File: src/rtl/vslc_spi_pkg.sv
// Shared types and constants for the VSLC SPI target.
package vslc_spi_pkg;

  typedef enum logic [1:0] {
    StIdle,
    StCmd,
    StData
  } state_e;

  localparam int unsigned CMD_RW_BIT         = 7;
  localparam int unsigned MIN_SCLK_HALF_CLKS = 4;

endpackage

File: src/rtl/vslc_sync_edge.sv
// Multi-stage synchronizer with rise/fall pulses on the synchronized level.
module vslc_sync_edge #(
  parameter int unsigned Stages = 2
) (
  input  logic clk_i,
  input  logic rst_i,
  input  logic d_i,
  output logic q_o,
  output logic rise_o,
  output logic fall_o
);

  logic [Stages-1:0] sync_q;
  logic              prev_q;

  // Chain resets low so a cs_n held low across reset never looks like a fresh select.
  always_ff @(posedge clk_i or posedge rst_i) begin
    if (rst_i) begin
      sync_q <= '0;
      prev_q <= 1'b0;
    end else begin
      sync_q <= Stages'({sync_q, d_i});
      prev_q <= sync_q[Stages-1];
    end
  end

  assign q_o    = sync_q[Stages-1];
  assign rise_o = sync_q[Stages-1] & ~prev_q;
  assign fall_o = ~sync_q[Stages-1] & prev_q;

endmodule

File: src/rtl/vslc_spi_target.sv
// SPI mode-0 target bridging an external host onto single-cycle register strobes,
// with burst auto-increment and read prefetch.
module vslc_spi_target
  import vslc_spi_pkg::*;
#(
  parameter int unsigned ADDR_W      = 7,
  parameter int unsigned DATA_W      = 8,
  parameter int unsigned SYNC_STAGES = 2
) (
  input  logic              clk_i,
  input  logic              rst_i,
  input  logic              sclk_i,
  input  logic              cs_n_i,
  input  logic              mosi_i,
  output logic              miso_o,
  output logic              miso_oe_o,
  output logic [ADDR_W-1:0] reg_addr_o,
  output logic [DATA_W-1:0] reg_wdata_o,
  output logic              reg_we_o,
  output logic              reg_re_o,
  input  logic [DATA_W-1:0] reg_rdata_i,
  output logic              busy_o
);

  localparam int unsigned     CntW    = $clog2(DATA_W);
  localparam logic [CntW-1:0] LastBit = CntW'(DATA_W - 1);

  logic sclk_s, sclk_rise, sclk_fall;
  logic cs_n_s, cs_rise, cs_fall;
  logic mosi_s, mosi_rise, mosi_fall;

  vslc_sync_edge #(.Stages(SYNC_STAGES)) u_sync_sclk (
    .clk_i  (clk_i),
    .rst_i  (rst_i),
    .d_i    (sclk_i),
    .q_o    (sclk_s),
    .rise_o (sclk_rise),
    .fall_o (sclk_fall)
  );

  vslc_sync_edge #(.Stages(SYNC_STAGES)) u_sync_cs (
    .clk_i  (clk_i),
    .rst_i  (rst_i),
    .d_i    (cs_n_i),
    .q_o    (cs_n_s),
    .rise_o (cs_rise),
    .fall_o (cs_fall)
  );

  vslc_sync_edge #(.Stages(SYNC_STAGES)) u_sync_mosi (
    .clk_i  (clk_i),
    .rst_i  (rst_i),
    .d_i    (mosi_i),
    .q_o    (mosi_s),
    .rise_o (mosi_rise),
    .fall_o (mosi_fall)
  );

  logic unused_edges;
  assign unused_edges = ^{sclk_s, cs_rise, mosi_rise, mosi_fall};

  state_e            state_q;
  logic [CntW-1:0]   bitcnt_q;
  logic [DATA_W-1:0] rx_sr_q;
  logic [DATA_W-1:0] tx_sr_q;
  logic [ADDR_W-1:0] reg_addr_q;
  logic [DATA_W-1:0] reg_wdata_q;
  logic              reg_we_q;
  logic              reg_re_q;
  logic              load_q;
  logic              rw_q;
  logic              busy_q;
  logic              miso_oe_q;

  logic [DATA_W-1:0] rx_byte;
  assign rx_byte = {rx_sr_q[DATA_W-2:0], mosi_s};

  always_ff @(posedge clk_i or posedge rst_i) begin
    if (rst_i) begin
      state_q     <= StIdle;
      bitcnt_q    <= '0;
      rx_sr_q     <= '0;
      tx_sr_q     <= '0;
      reg_addr_q  <= '0;
      reg_wdata_q <= '0;
      reg_we_q    <= 1'b0;
      reg_re_q    <= 1'b0;
      load_q      <= 1'b0;
      rw_q        <= 1'b0;
      busy_q      <= 1'b0;
      miso_oe_q   <= 1'b0;
    end else begin
      reg_we_q <= 1'b0;
      reg_re_q <= 1'b0;
      // Read data is valid one clk after the request; capture it then.
      load_q   <= reg_re_q;
      if (load_q) begin
        tx_sr_q <= reg_rdata_i;
      end
      if (reg_we_q) begin
        reg_addr_q <= reg_addr_q + ADDR_W'(1);
      end
      unique case (state_q)
        StIdle: begin
          if (cs_fall) begin
            state_q   <= StCmd;
            bitcnt_q  <= '0;
            busy_q    <= 1'b1;
            miso_oe_q <= 1'b1;
          end
        end
        StCmd: begin
          if (cs_n_s) begin
            state_q   <= StIdle;
            busy_q    <= 1'b0;
            miso_oe_q <= 1'b0;
          end else if (sclk_rise) begin
            rx_sr_q  <= rx_byte;
            bitcnt_q <= bitcnt_q + CntW'(1);
            if (bitcnt_q == LastBit) begin
              rw_q       <= rx_byte[CMD_RW_BIT];
              reg_addr_q <= rx_byte[ADDR_W-1:0];
              reg_re_q   <= rx_byte[CMD_RW_BIT];
              state_q    <= StData;
            end
          end
        end
        StData: begin
          if (cs_n_s) begin
            state_q   <= StIdle;
            busy_q    <= 1'b0;
            miso_oe_q <= 1'b0;
          end else if (sclk_rise) begin
            rx_sr_q  <= rx_byte;
            bitcnt_q <= bitcnt_q + CntW'(1);
            if (bitcnt_q == LastBit) begin
              if (rw_q) begin
                reg_addr_q <= reg_addr_q + ADDR_W'(1);
                reg_re_q   <= 1'b1;
              end else begin
                reg_wdata_q <= rx_byte;
                reg_we_q    <= 1'b1;
              end
            end
          end else if (sclk_fall && rw_q && (bitcnt_q != '0)) begin
            // The first fall of each byte only presents the MSB; later falls advance.
            tx_sr_q <= {tx_sr_q[DATA_W-2:0], 1'b0};
          end
        end
        default: state_q <= StIdle;
      endcase
    end
  end

  assign miso_o      = (state_q == StData) && rw_q && tx_sr_q[DATA_W-1];
  assign miso_oe_o   = miso_oe_q;
  assign reg_addr_o  = reg_addr_q;
  assign reg_wdata_o = reg_wdata_q;
  assign reg_we_o    = reg_we_q;
  assign reg_re_o    = reg_re_q;
  assign busy_o      = busy_q;

endmodule

File: config.mk
export PLATFORM = asap7
export DESIGN_NAME = vslc_spi_target
export DESIGN_NICKNAME = d
export VERILOG_FILES = /design/src/rtl/vslc_spi_pkg.sv /design/src/rtl/vslc_sync_edge.sv /design/src/rtl/vslc_spi_target.sv
export SDC_FILE = /design/constraint.sdc
export NUM_CORES = 1
export LEC_CHECK = 0
export ABC_AREA = 1
export BUFFER_PORTS_ARGS = -buffer_cell BUFx2_ASAP7_75t_R
export CAP_MARGIN = 0
export CORE_ASPECT_RATIO = 1.1
export CORE_MARGIN = 1.2
export CORE_UTILIZATION = 45
export CORNER = TC
export CTS_CLUSTER_DIAMETER = 25
export DETAILED_ROUTE_END_ITERATION = 7
export GPL_ROUTABILITY_DRIVEN = 1
export GPL_TIMING_DRIVEN = 0
export PLACE_DENSITY = 0.66
export SLEW_MARGIN = 20
export SYNTH_ARGS = -nofsm -noshare
export SYNTH_HDL_FRONTEND = slang
export SYNTH_SLANG_ARGS = --single-unit
export TNS_END_PERCENT = 30
File: constraint.sdc
# times in ps, capacitances in fF
create_clock -name clk_i -period 712 [get_ports clk_i]
set_input_delay 35.6 -clock clk_i [delete_from_list [all_inputs] [get_ports clk_i]]
set_output_delay 35.6 -clock clk_i [all_outputs]
set_load 2 [all_outputs]
==> results of run 1 <==
[state kept, by name, indices dropped and copies added, names as in the netlist]
name and cells:
u_sync_sclk.prev_q 1, reg_wdata_o 8, reg_we_o 1, rx_sr_q 7
bitcnt_q 3, tx_sr_q 8, reg_addr_o 7, load_q 1
u_sync_mosi.sync_q 2, rw_q 1, miso_oe_o 1, reg_re_o 1
u_sync_cs.prev_q 1, state_q 2, u_sync_cs.sync_q 2, u_sync_sclk.sync_q 2
[cells in the mapped netlist, types with 3 or more instances]
| cell | count | area share |
|---|---|---|
| OR3x1 | 3 | 0.0066 |
| OA21x2 | 3 | 0.0077 |
| DFFASRHQNx1 | 48 | 0.46 |
| XOR2x2 | 4 | 0.016 |
| AND3x1 | 3 | 0.0066 |
| AO21x1 | 18 | 0.040 |
| NAND2x2 | 4 | 0.015 |
| NOR2x1 | 32 | 0.070 |
| INVx1 | 47 | 0.052 |
| OAI21x1 | 22 | 0.065 |
| NAND2x1 | 48 | 0.11 |
| AOI21x1 | 20 | 0.059 |
| INVx2 | 4 | 0.0059 |
| AND2x2 | 13 | 0.029 |
[routing by layer]
| layer | track usage | up-vias | part of all wire |
|---|---|---|---|
| M1 | - | 1029 | - |
| M2 | 0.144 | 1407 | 0.42 |
| M3 | 0.123 | 81 | 0.49 |
| M4 | 0.0172 | 23 | 0.057 |
| M5 | 0.0171 | 0 | 0.031 |
| M6 | 0 | 0 | 0 |
| M7 | 0 | - | 0 |
[cell families (layout without fill, tap and decap cells)]
kind of cell           Yosys count  count (layout)
XOR/XNOR                         5               5
AO/OA/AOI/OAI                   65              65
buffers and inverters           59             109
AND/OR/NAND/NOR                111             111
flip-flops                      48              48
other                            1              48
[power groups by stage]
stage	Sequential, µW	Clock (µW)	Combinational, µW
after floorplan	62.3	0	13.5
after global placement	63.0	0	16.8
after detailed placement	62.9	0	17.8
after CTS	60.8	39.2	18.6
after global routing	61.0	41.0	19.9
final	60.8	37.9	18.6
[through the flow]
step | util | area (µm²)
final | 0.570 | 48.0
after global routing | 0.570 | 48.0
after CTS | 0.569 | 47.9
after detailed placement | 0.555 | 46.7
after global placement | 0.548 | 46.2
after floorplan | - | 41.8
[worst reg2reg max path: cells and delay by family, from the launching register on]
| kind | cells | stage delay, ps |
|---|---|---|
| flip-flops | 1 | 84 |
| buffers and inverters | 2 | 46 |
| AND/OR/NAND/NOR | 6 | 144 |
[layout by cell type (no fill, tap or decap), drive strengths merged]
cell type  instances
AO21              18
DFFASRHQN         48
AND2              14
BUF               54
XNOR2              1
INV               55
OR2                1
OR3                3
TIEHI             48
AND3               3
OA22               2
XOR2               4
NAND2             52
OA21               3
AOI21             20
OAI21             22
NOR2              34
NAND3              1
AND4               1
NOR3               2
[layout make-up]
class                           instances  area, µm²
Tap cell                               70       2.04
Sequential cell                        48       18.2
Clock buffer                            6      0.539
Clock inverter                          1      0.102
Multi-Input combinational cell        181       18.2
Tie cell                               48       2.10
Buffer                                  5      0.700
Inverter                               54       2.60
Fill cell                             507       36.2
Timing Repair Buffer                   43       3.51
[how the worst min path moves through the flow]
stage	startpoint	end	slack, ps	cells after the start
global route	sclk_i	u_sync_sclk.sync_q[0]$_DFF_PP0_	0.4	3
CTS	mosi_i	u_sync_mosi.sync_q[0]$_DFF_PP0_	2	3
finish	sclk_i	u_sync_sclk.sync_q[0]$_DFF_PP0_	5	3
floorplan	cs_n_i	u_sync_cs.sync_q[0]$_DFF_PP0_	25	0
detailed placement	mosi_i	u_sync_mosi.sync_q[0]$_DFF_PP0_	41	1
global placement	cs_n_i	u_sync_cs.sync_q[0]$_DFF_PP0_	41	1
[repair_timing]
item	CTS	global route
hold endpoints to repair	12	1
hold buffers	8	1
setup endpoints to repair	0	0
==> metrics.yaml, run 1 <==
floorplanning:
  dieArea_um2: 139
  fp.dieW_um: 11.4
  std_cell_rows: 35
  die_y_um: 12.3
  start_util: 0.472
  ios: 33
  coreArea_um2: 84.2
placed_design:
  place_ws_ps: 427
  io_buffers: 32
  gp_congestion: 0.533
  dp_cells: 440
  hpwl_um: 523
global_route:
  track_usage: 0.0616
  grt_pass1_vias: 2425
  grt_pass1_wl_mm: 1.11
  grt_max_degree: 22
  grt-ovfl-total: 0
clocking:
  h-tree-depth: 2
  cts_resized: 0
  cts_tree: "done"
  cts_setup_buffers: 0
  clock_path_buffers: 2
  root_buffer: "BUFx2"
  clock_latency_ps: 56
  clkSlewWorstSetupHoldPaths_ps: 42
  cts_buffers: 5
  cts.sinks: 48
worst_setup_path:
  cp-startpoint: "state_q[0]$_DFFE_PP0P_"
  arrival_ps: 329
  critPathMaxFanout: 10
  critical_path.most_common_cell: "NAND2x1"
  crit_path_end: "tx_sr_q[3]$_DFF_PP0_"
  path_delay_family: "simple AND/OR/NAND/NOR gates"
  path_buf_inv: 2
  path_cells: "INVx2 -> NOR2x2 -> INVx5 -> NOR3x1 -> NAND2x2 -> AND2x4 -> NAND2x1 -> NAND2x1"
  path_class: "reg -> reg"
  r2r-end: "tx_sr_q[3]$_DFF_PP0_"
  reg2reg_from: "state_q[0]$_DFFE_PP0P_"
  required_ps: 751
  reg2reg_slack_ps: 422
  reg2reg_depth: 8
  cp.depth: 8
  worstSetupStartpointType: "flip-flop"
  max_stage_delay_ps: 84
  worstSetupEndpointType: "flip-flop"
  crit_slowest_cell: "DFFASRHQNx1"
route:
  routed_via_density: 5.57
  drt_wl_total_um: 670
  drc: 0
  drt-m2-wl_um: 279
  routed-via-count: 2540
  drtIter0Drc: 28
  final_antenna_net_count: 0
  wl_m4_um: 38
  wire_per_inst_um: 1.47
  firstDrtPassIters: 3
  m3_length_um: 331
power_and_ir_drop:
  p_comb_frac: 0.159
  p_clk_frac: 0.323
  leakagePower_uw: 0.0379
  peakVddDrop_v: 0.000828
  p_int_uw: 76.7
  powerDensity_nw_per_um2: 2440
  power_frac_seq: 0.518
  power.total_uw: 117
  swShare: 0.346
  power_switching_uw: 40.6
synthesis:
  synthCells: 289
  synth_comb_area_leader: "simple AND/OR/NAND/NOR gates"
  yosys.area_share.simple: 0.260
  netlist_area_um2: 39.7
  synth_xor_area_frac: 0.0202
  synth_cell_type_count: 28
  synthAdderAreaFrac: 0
  synth-main-ff-cell: "DFFASRHQNx1"
  yosysSeqAreaShare: 0.458
  avgSynthCellArea_um2: 0.138
  ys_ff_latch: 48
  async_reset_ff_frac: 1.00
  synth_compound_gate_area_share: 0.178
  yosysWarnings: 1
status:
  outcome: "finished clean"
timing:
  drv_slew: 0
  holdWs_ps: 5.29
  fin_crit_ps: 290
  hold_viol: 0
  setup_viol: 0
  slew_headroom: 0.740
  rsz0062_at_grt: "no"
  finalCritPeriodShare: 0.407
  timing.fmax_ghz: 3.45
  max_slew.worst_pin.slew_ps: 83.2
  fin_worst_skew_ps: 5.64
  setup_tns_ps: 0
  fin_ws_ps: 422
layout:
  area_growth_pct: 20.8
  diodes: 0
  nets: 399
  instances_no_fill: 456
  drive_gt1_frac: 0.244
hold_path:
  hp-class: "in -> reg"
run:
  drv_cap: 0
No activity file was read; power rests on OpenSTA's default activity.
==> run 2: changes to the inputs <==
--- a/config.mk
+++ b/config.mk
@@ -5,7 +5,7 @@
 export SDC_FILE = /design/constraint.sdc
 export NUM_CORES = 1
 export LEC_CHECK = 0
-export ABC_AREA = 1
+export ABC_AREA = 0
 export BUFFER_PORTS_ARGS = -buffer_cell BUFx2_ASAP7_75t_R
 export CAP_MARGIN = 0
 export CORE_ASPECT_RATIO = 1.1
@@ -16,7 +16,7 @@
 export DETAILED_ROUTE_END_ITERATION = 7
 export GPL_ROUTABILITY_DRIVEN = 1
 export GPL_TIMING_DRIVEN = 0
-export PLACE_DENSITY = 0.66
+export PLACE_DENSITY = 0.68
 export SLEW_MARGIN = 20
 export SYNTH_ARGS = -nofsm -noshare
 export SYNTH_HDL_FRONTEND = slang
==> constraint.sdc (replaced) <==
# times in ps, capacitances in fF
create_clock -name clk_i -period 254 [get_ports clk_i]
set_input_delay 12.7 -clock clk_i [delete_from_list [all_inputs] [get_ports clk_i]]
set_output_delay 12.7 -clock clk_i [all_outputs]
set_load 2 [all_outputs]
==> run 2 against run 1 <==
Effect of this change: the run now ends with negative setup slack unresolved; hold slack worse by 1.3 ps; die area shrank 6.2%; sequential share of layout area decreased by 0.58 points; via count rose by 5.5%; final cell count fell by 1.8%; sequential cell count unchanged; non-clock buffer count rose by 39; setup slack got worse by 450 ps; critical endpoint is now reg_addr_o[2]$_DFF_PP0_; largest cell class is now registers.
==> metrics.yaml, run 2 <==
power_and_ir_drop:
  leakagePower_uw: 0.0416
  power_switching_uw: 130
  peakVddDrop_v: 0.00232
  powerDensity_nw_per_um2: 7920
  p_clk_frac: 0.278
  swShare: 0.335
  p_comb_frac: 0.229
  p_int_uw: 257
  power_frac_seq: 0.493
layout:
  final_common_cell: "BUFx2"
  n_fill_cell: 454
  area_growth_pct: 33.1
  ff_latch_area_um2: 18.2
  drive_gt1_frac: 0.389
  fin_util: 0.622
  multi_input_area_um2: 16.2
  diodes: 0
  final_cell_mix: "BUFx2, DFFASRHQNx1, TIEHIx1"
  nets: 393
route:
  drtIter0Drc: 77
  routed-via-count: 2680
  drt_wl_total_um: 691
  final_antenna_net_count: 0
  drc: 0
  firstDrtPassIters: 3
  wire_per_inst_um: 1.54
  routed_via_density: 5.98
synthesis:
  synthTopCellsByCount: "DFFASRHQNx1, INVx1, NAND2x1, OA21x2, AO21x1"
  ys_ff_latch: 48
  async_reset_ff_frac: 1.00
  synth-main-ff-cell: "DFFASRHQNx1"
  yosysSeqAreaShare: 0.497
  synthCells: 251
  yosysMostFrequentCell: "DFFASRHQNx1"
  yosysWarnings: 1
  synth_cell_type_count: 38
  ys_top_cells_by_area: "DFFASRHQNx1, NAND2x1, OA21x2, AO21x1, INVx1"
  synth_top_area_frac: 0.497
  avgSynthCellArea_um2: 0.146
  yosys.area.top_type: "DFFASRHQNx1"
  netlist_area_um2: 36.6
floorplanning:
  dieArea_um2: 131
  ios: 33
  start_util: 0.468
  std_cell_rows: 34
  fp.dieW_um: 11.0
  die_y_um: 11.9
  coreArea_um2: 78.3
worst_setup_path:
  path_class: "reg -> reg"
  path_buf_inv: 1
  max_stage_delay_ps: 77
  reg2reg_from: "bitcnt_q[1]$_DFFE_PP0P_"
  path_delay_family: "simple AND/OR/NAND/NOR gates"
  r2r-end: "reg_addr_o[2]$_DFF_PP0_"
  worstSetupStartpointType: "flip-flop"
  crit_slowest_cell: "DFFASRHQNx1"
  arrival_ps: 330
  critPathMaxFanout: 4
  reg2reg_depth: 6
  cp.depth: 6
  required_ps: 306
  worstSetupEndpointType: "flip-flop"
  path_cells: "BUFx3 -> OR2x4 -> OR3x1 -> OR4x1 -> OA211x2 -> AO32x1"
  reg2reg_slack_ps: -24
global_route:
  grt_pass1_wl_mm: 1.15
  grt-ovfl-total: 0
  track_usage: 0.0667
  grt_max_degree: 26
  grt_pass1_vias: 2516
clocking:
  cts_tree: "done"
  clock_latency_ps: 58
  root_buffer: "BUFx2"
  clock_path_buffers: 2
  clkSlewWorstSetupHoldPaths_ps: 40
  cts.sinks: 48
  cts_buffers: 5
  h-tree-depth: 2
status:
  outcome: "finished with violations"
  failed_checks: "negative setup slack"
placed_design:
  gp_congestion: 0.549
  hpwl_um: 494
  io_buffers: 32
timing:
  max_slew.worst_pin.slew_ps: 62.0
  timing.fmax_ghz: 3.60
  fin_worst_skew_ps: 7.08
  slew_headroom: 0.806
  fin_crit_ps: 278
  rsz0062_at_grt: "yes"
  drv_slew: 0
  setup_viol: 20
  setup_tns_ps: -187
  hold_viol: 0
  fin_ws_ps: -24.0
  finalCritPeriodShare: 1.09
run:
  drv_cap: 0
hold_path:
  hold-path-cell-count: 5
  hold_start: "reg_rdata_i[6]"
  holdPathEnd: "tx_sr_q[6]$_DFF_PP0_"
  hp-class: "in -> reg"
## run 2: changes by cell type after synthesis, moves of 5 or more
cell     before  now
AND2x2       13    8
AOI21x1      20    2
INVx1        47   36
NAND2x1      48   28
NOR2x1       32   12
OA21x2        3   19
OAI21x1      22   11
OR3x1         3   11
OR4x1         0    5
## run 2: worst register-to-register path, stage by stage, from the launching register on
cell and delay, ps:
DFFASRHQNx1 77, BUFx3 28, OR2x4 32, OR3x1 30
OR4x1 38, OA211x2 38, AO32x1 32
## run 2: timing repair
item,CTS,global route
hold buffers,23,1
endpoints found under the setup margin,35,27
setup buffers,14,3
pin swaps,9,7
gates resized for setup,24,6
hold endpoints to repair,59,4
cloned,0,1
## run 2: cell type report
type | count | share of cell area
tap | 68 | 0.0407
tie | 48 | 0.0431
sequential | 48 | 0.373
buffer | 11 | 0.0308
timing repair buffer | 76 | 0.130
clock buffer | 7 | 0.0132
multi-input combinational | 152 | 0.332
inverter | 38 | 0.0365
## run 2: logic make-up after synthesis
family,share of synthesized area
AND/OR/NAND/NOR,0.211
AO/OA/AOI/OAI,0.180
buffers and inverters,0.0748
flip-flops,0.497
XOR/XNOR,0.0362
other,0.00119
## run 2: metal layers
layer / wire [µm] / global-route usage / vias to the layer above
M5: 25 / 0.0210 / 0
M2: 267 / 0.143 / 1508
M3: 360 / 0.145 / 112
M6: 0 / 0 / 0
M4: 37 / 0.0153 / 26
M1: - / - / 1034
M7: 0 / 0 / -
## run 2: metrics by stage
step           worst slack (ps)  area [µm²]  cells  hold WS, ps  power, µW
2_1_floorplan             -17.1        38.7    298         2.32        248
3_3_place_gp              -34.9        43.0    398         18.1        261
3_5_place_dp              -36.6        43.7    400         18.2        265
4_1_cts                   -26.0        48.3    444        0.955        386
5_1_grt                   -30.1        48.8    448        0.919        400
6_report                  -24.0        48.8    448         3.97        386
## run 2: worst max path at each step
stage | from | endpoint | slack, ps
after detailed placement | u_sync_sclk.sync_q[1]$_DFF_PP0_ | reg_wdata_o[1]$_DFFE_PP0P_ | -37
after global placement | u_sync_sclk.sync_q[1]$_DFF_PP0_ | reg_wdata_o[0]$_DFFE_PP0P_ | -35
after global routing | bitcnt_q[2]$_DFFE_PP0P_ | reg_addr_o[5]$_DFF_PP0_ | -30
final | bitcnt_q[1]$_DFFE_PP0P_ | reg_addr_o[2]$_DFF_PP0_ | -24
after CTS | bitcnt_q[0]$_DFFE_PP0P_ | reg_addr_o[5]$_DFF_PP0_ | -26
after floorplan | reg_addr_o[0]$_DFF_PP0_ | reg_addr_o[6]$_DFF_PP0_ | -17
## run 2: power by group through the flow
stage          registers (µW)  clock network [µW]  logic (µW)
2_1_floorplan             195                   0        53.0
3_3_place_gp              198                   0        63.1
3_5_place_dp              198                   0        67.2
4_1_cts                   191                 109        85.7
5_1_grt                   192                 115        93.6
6_report                  190                 107        88.4
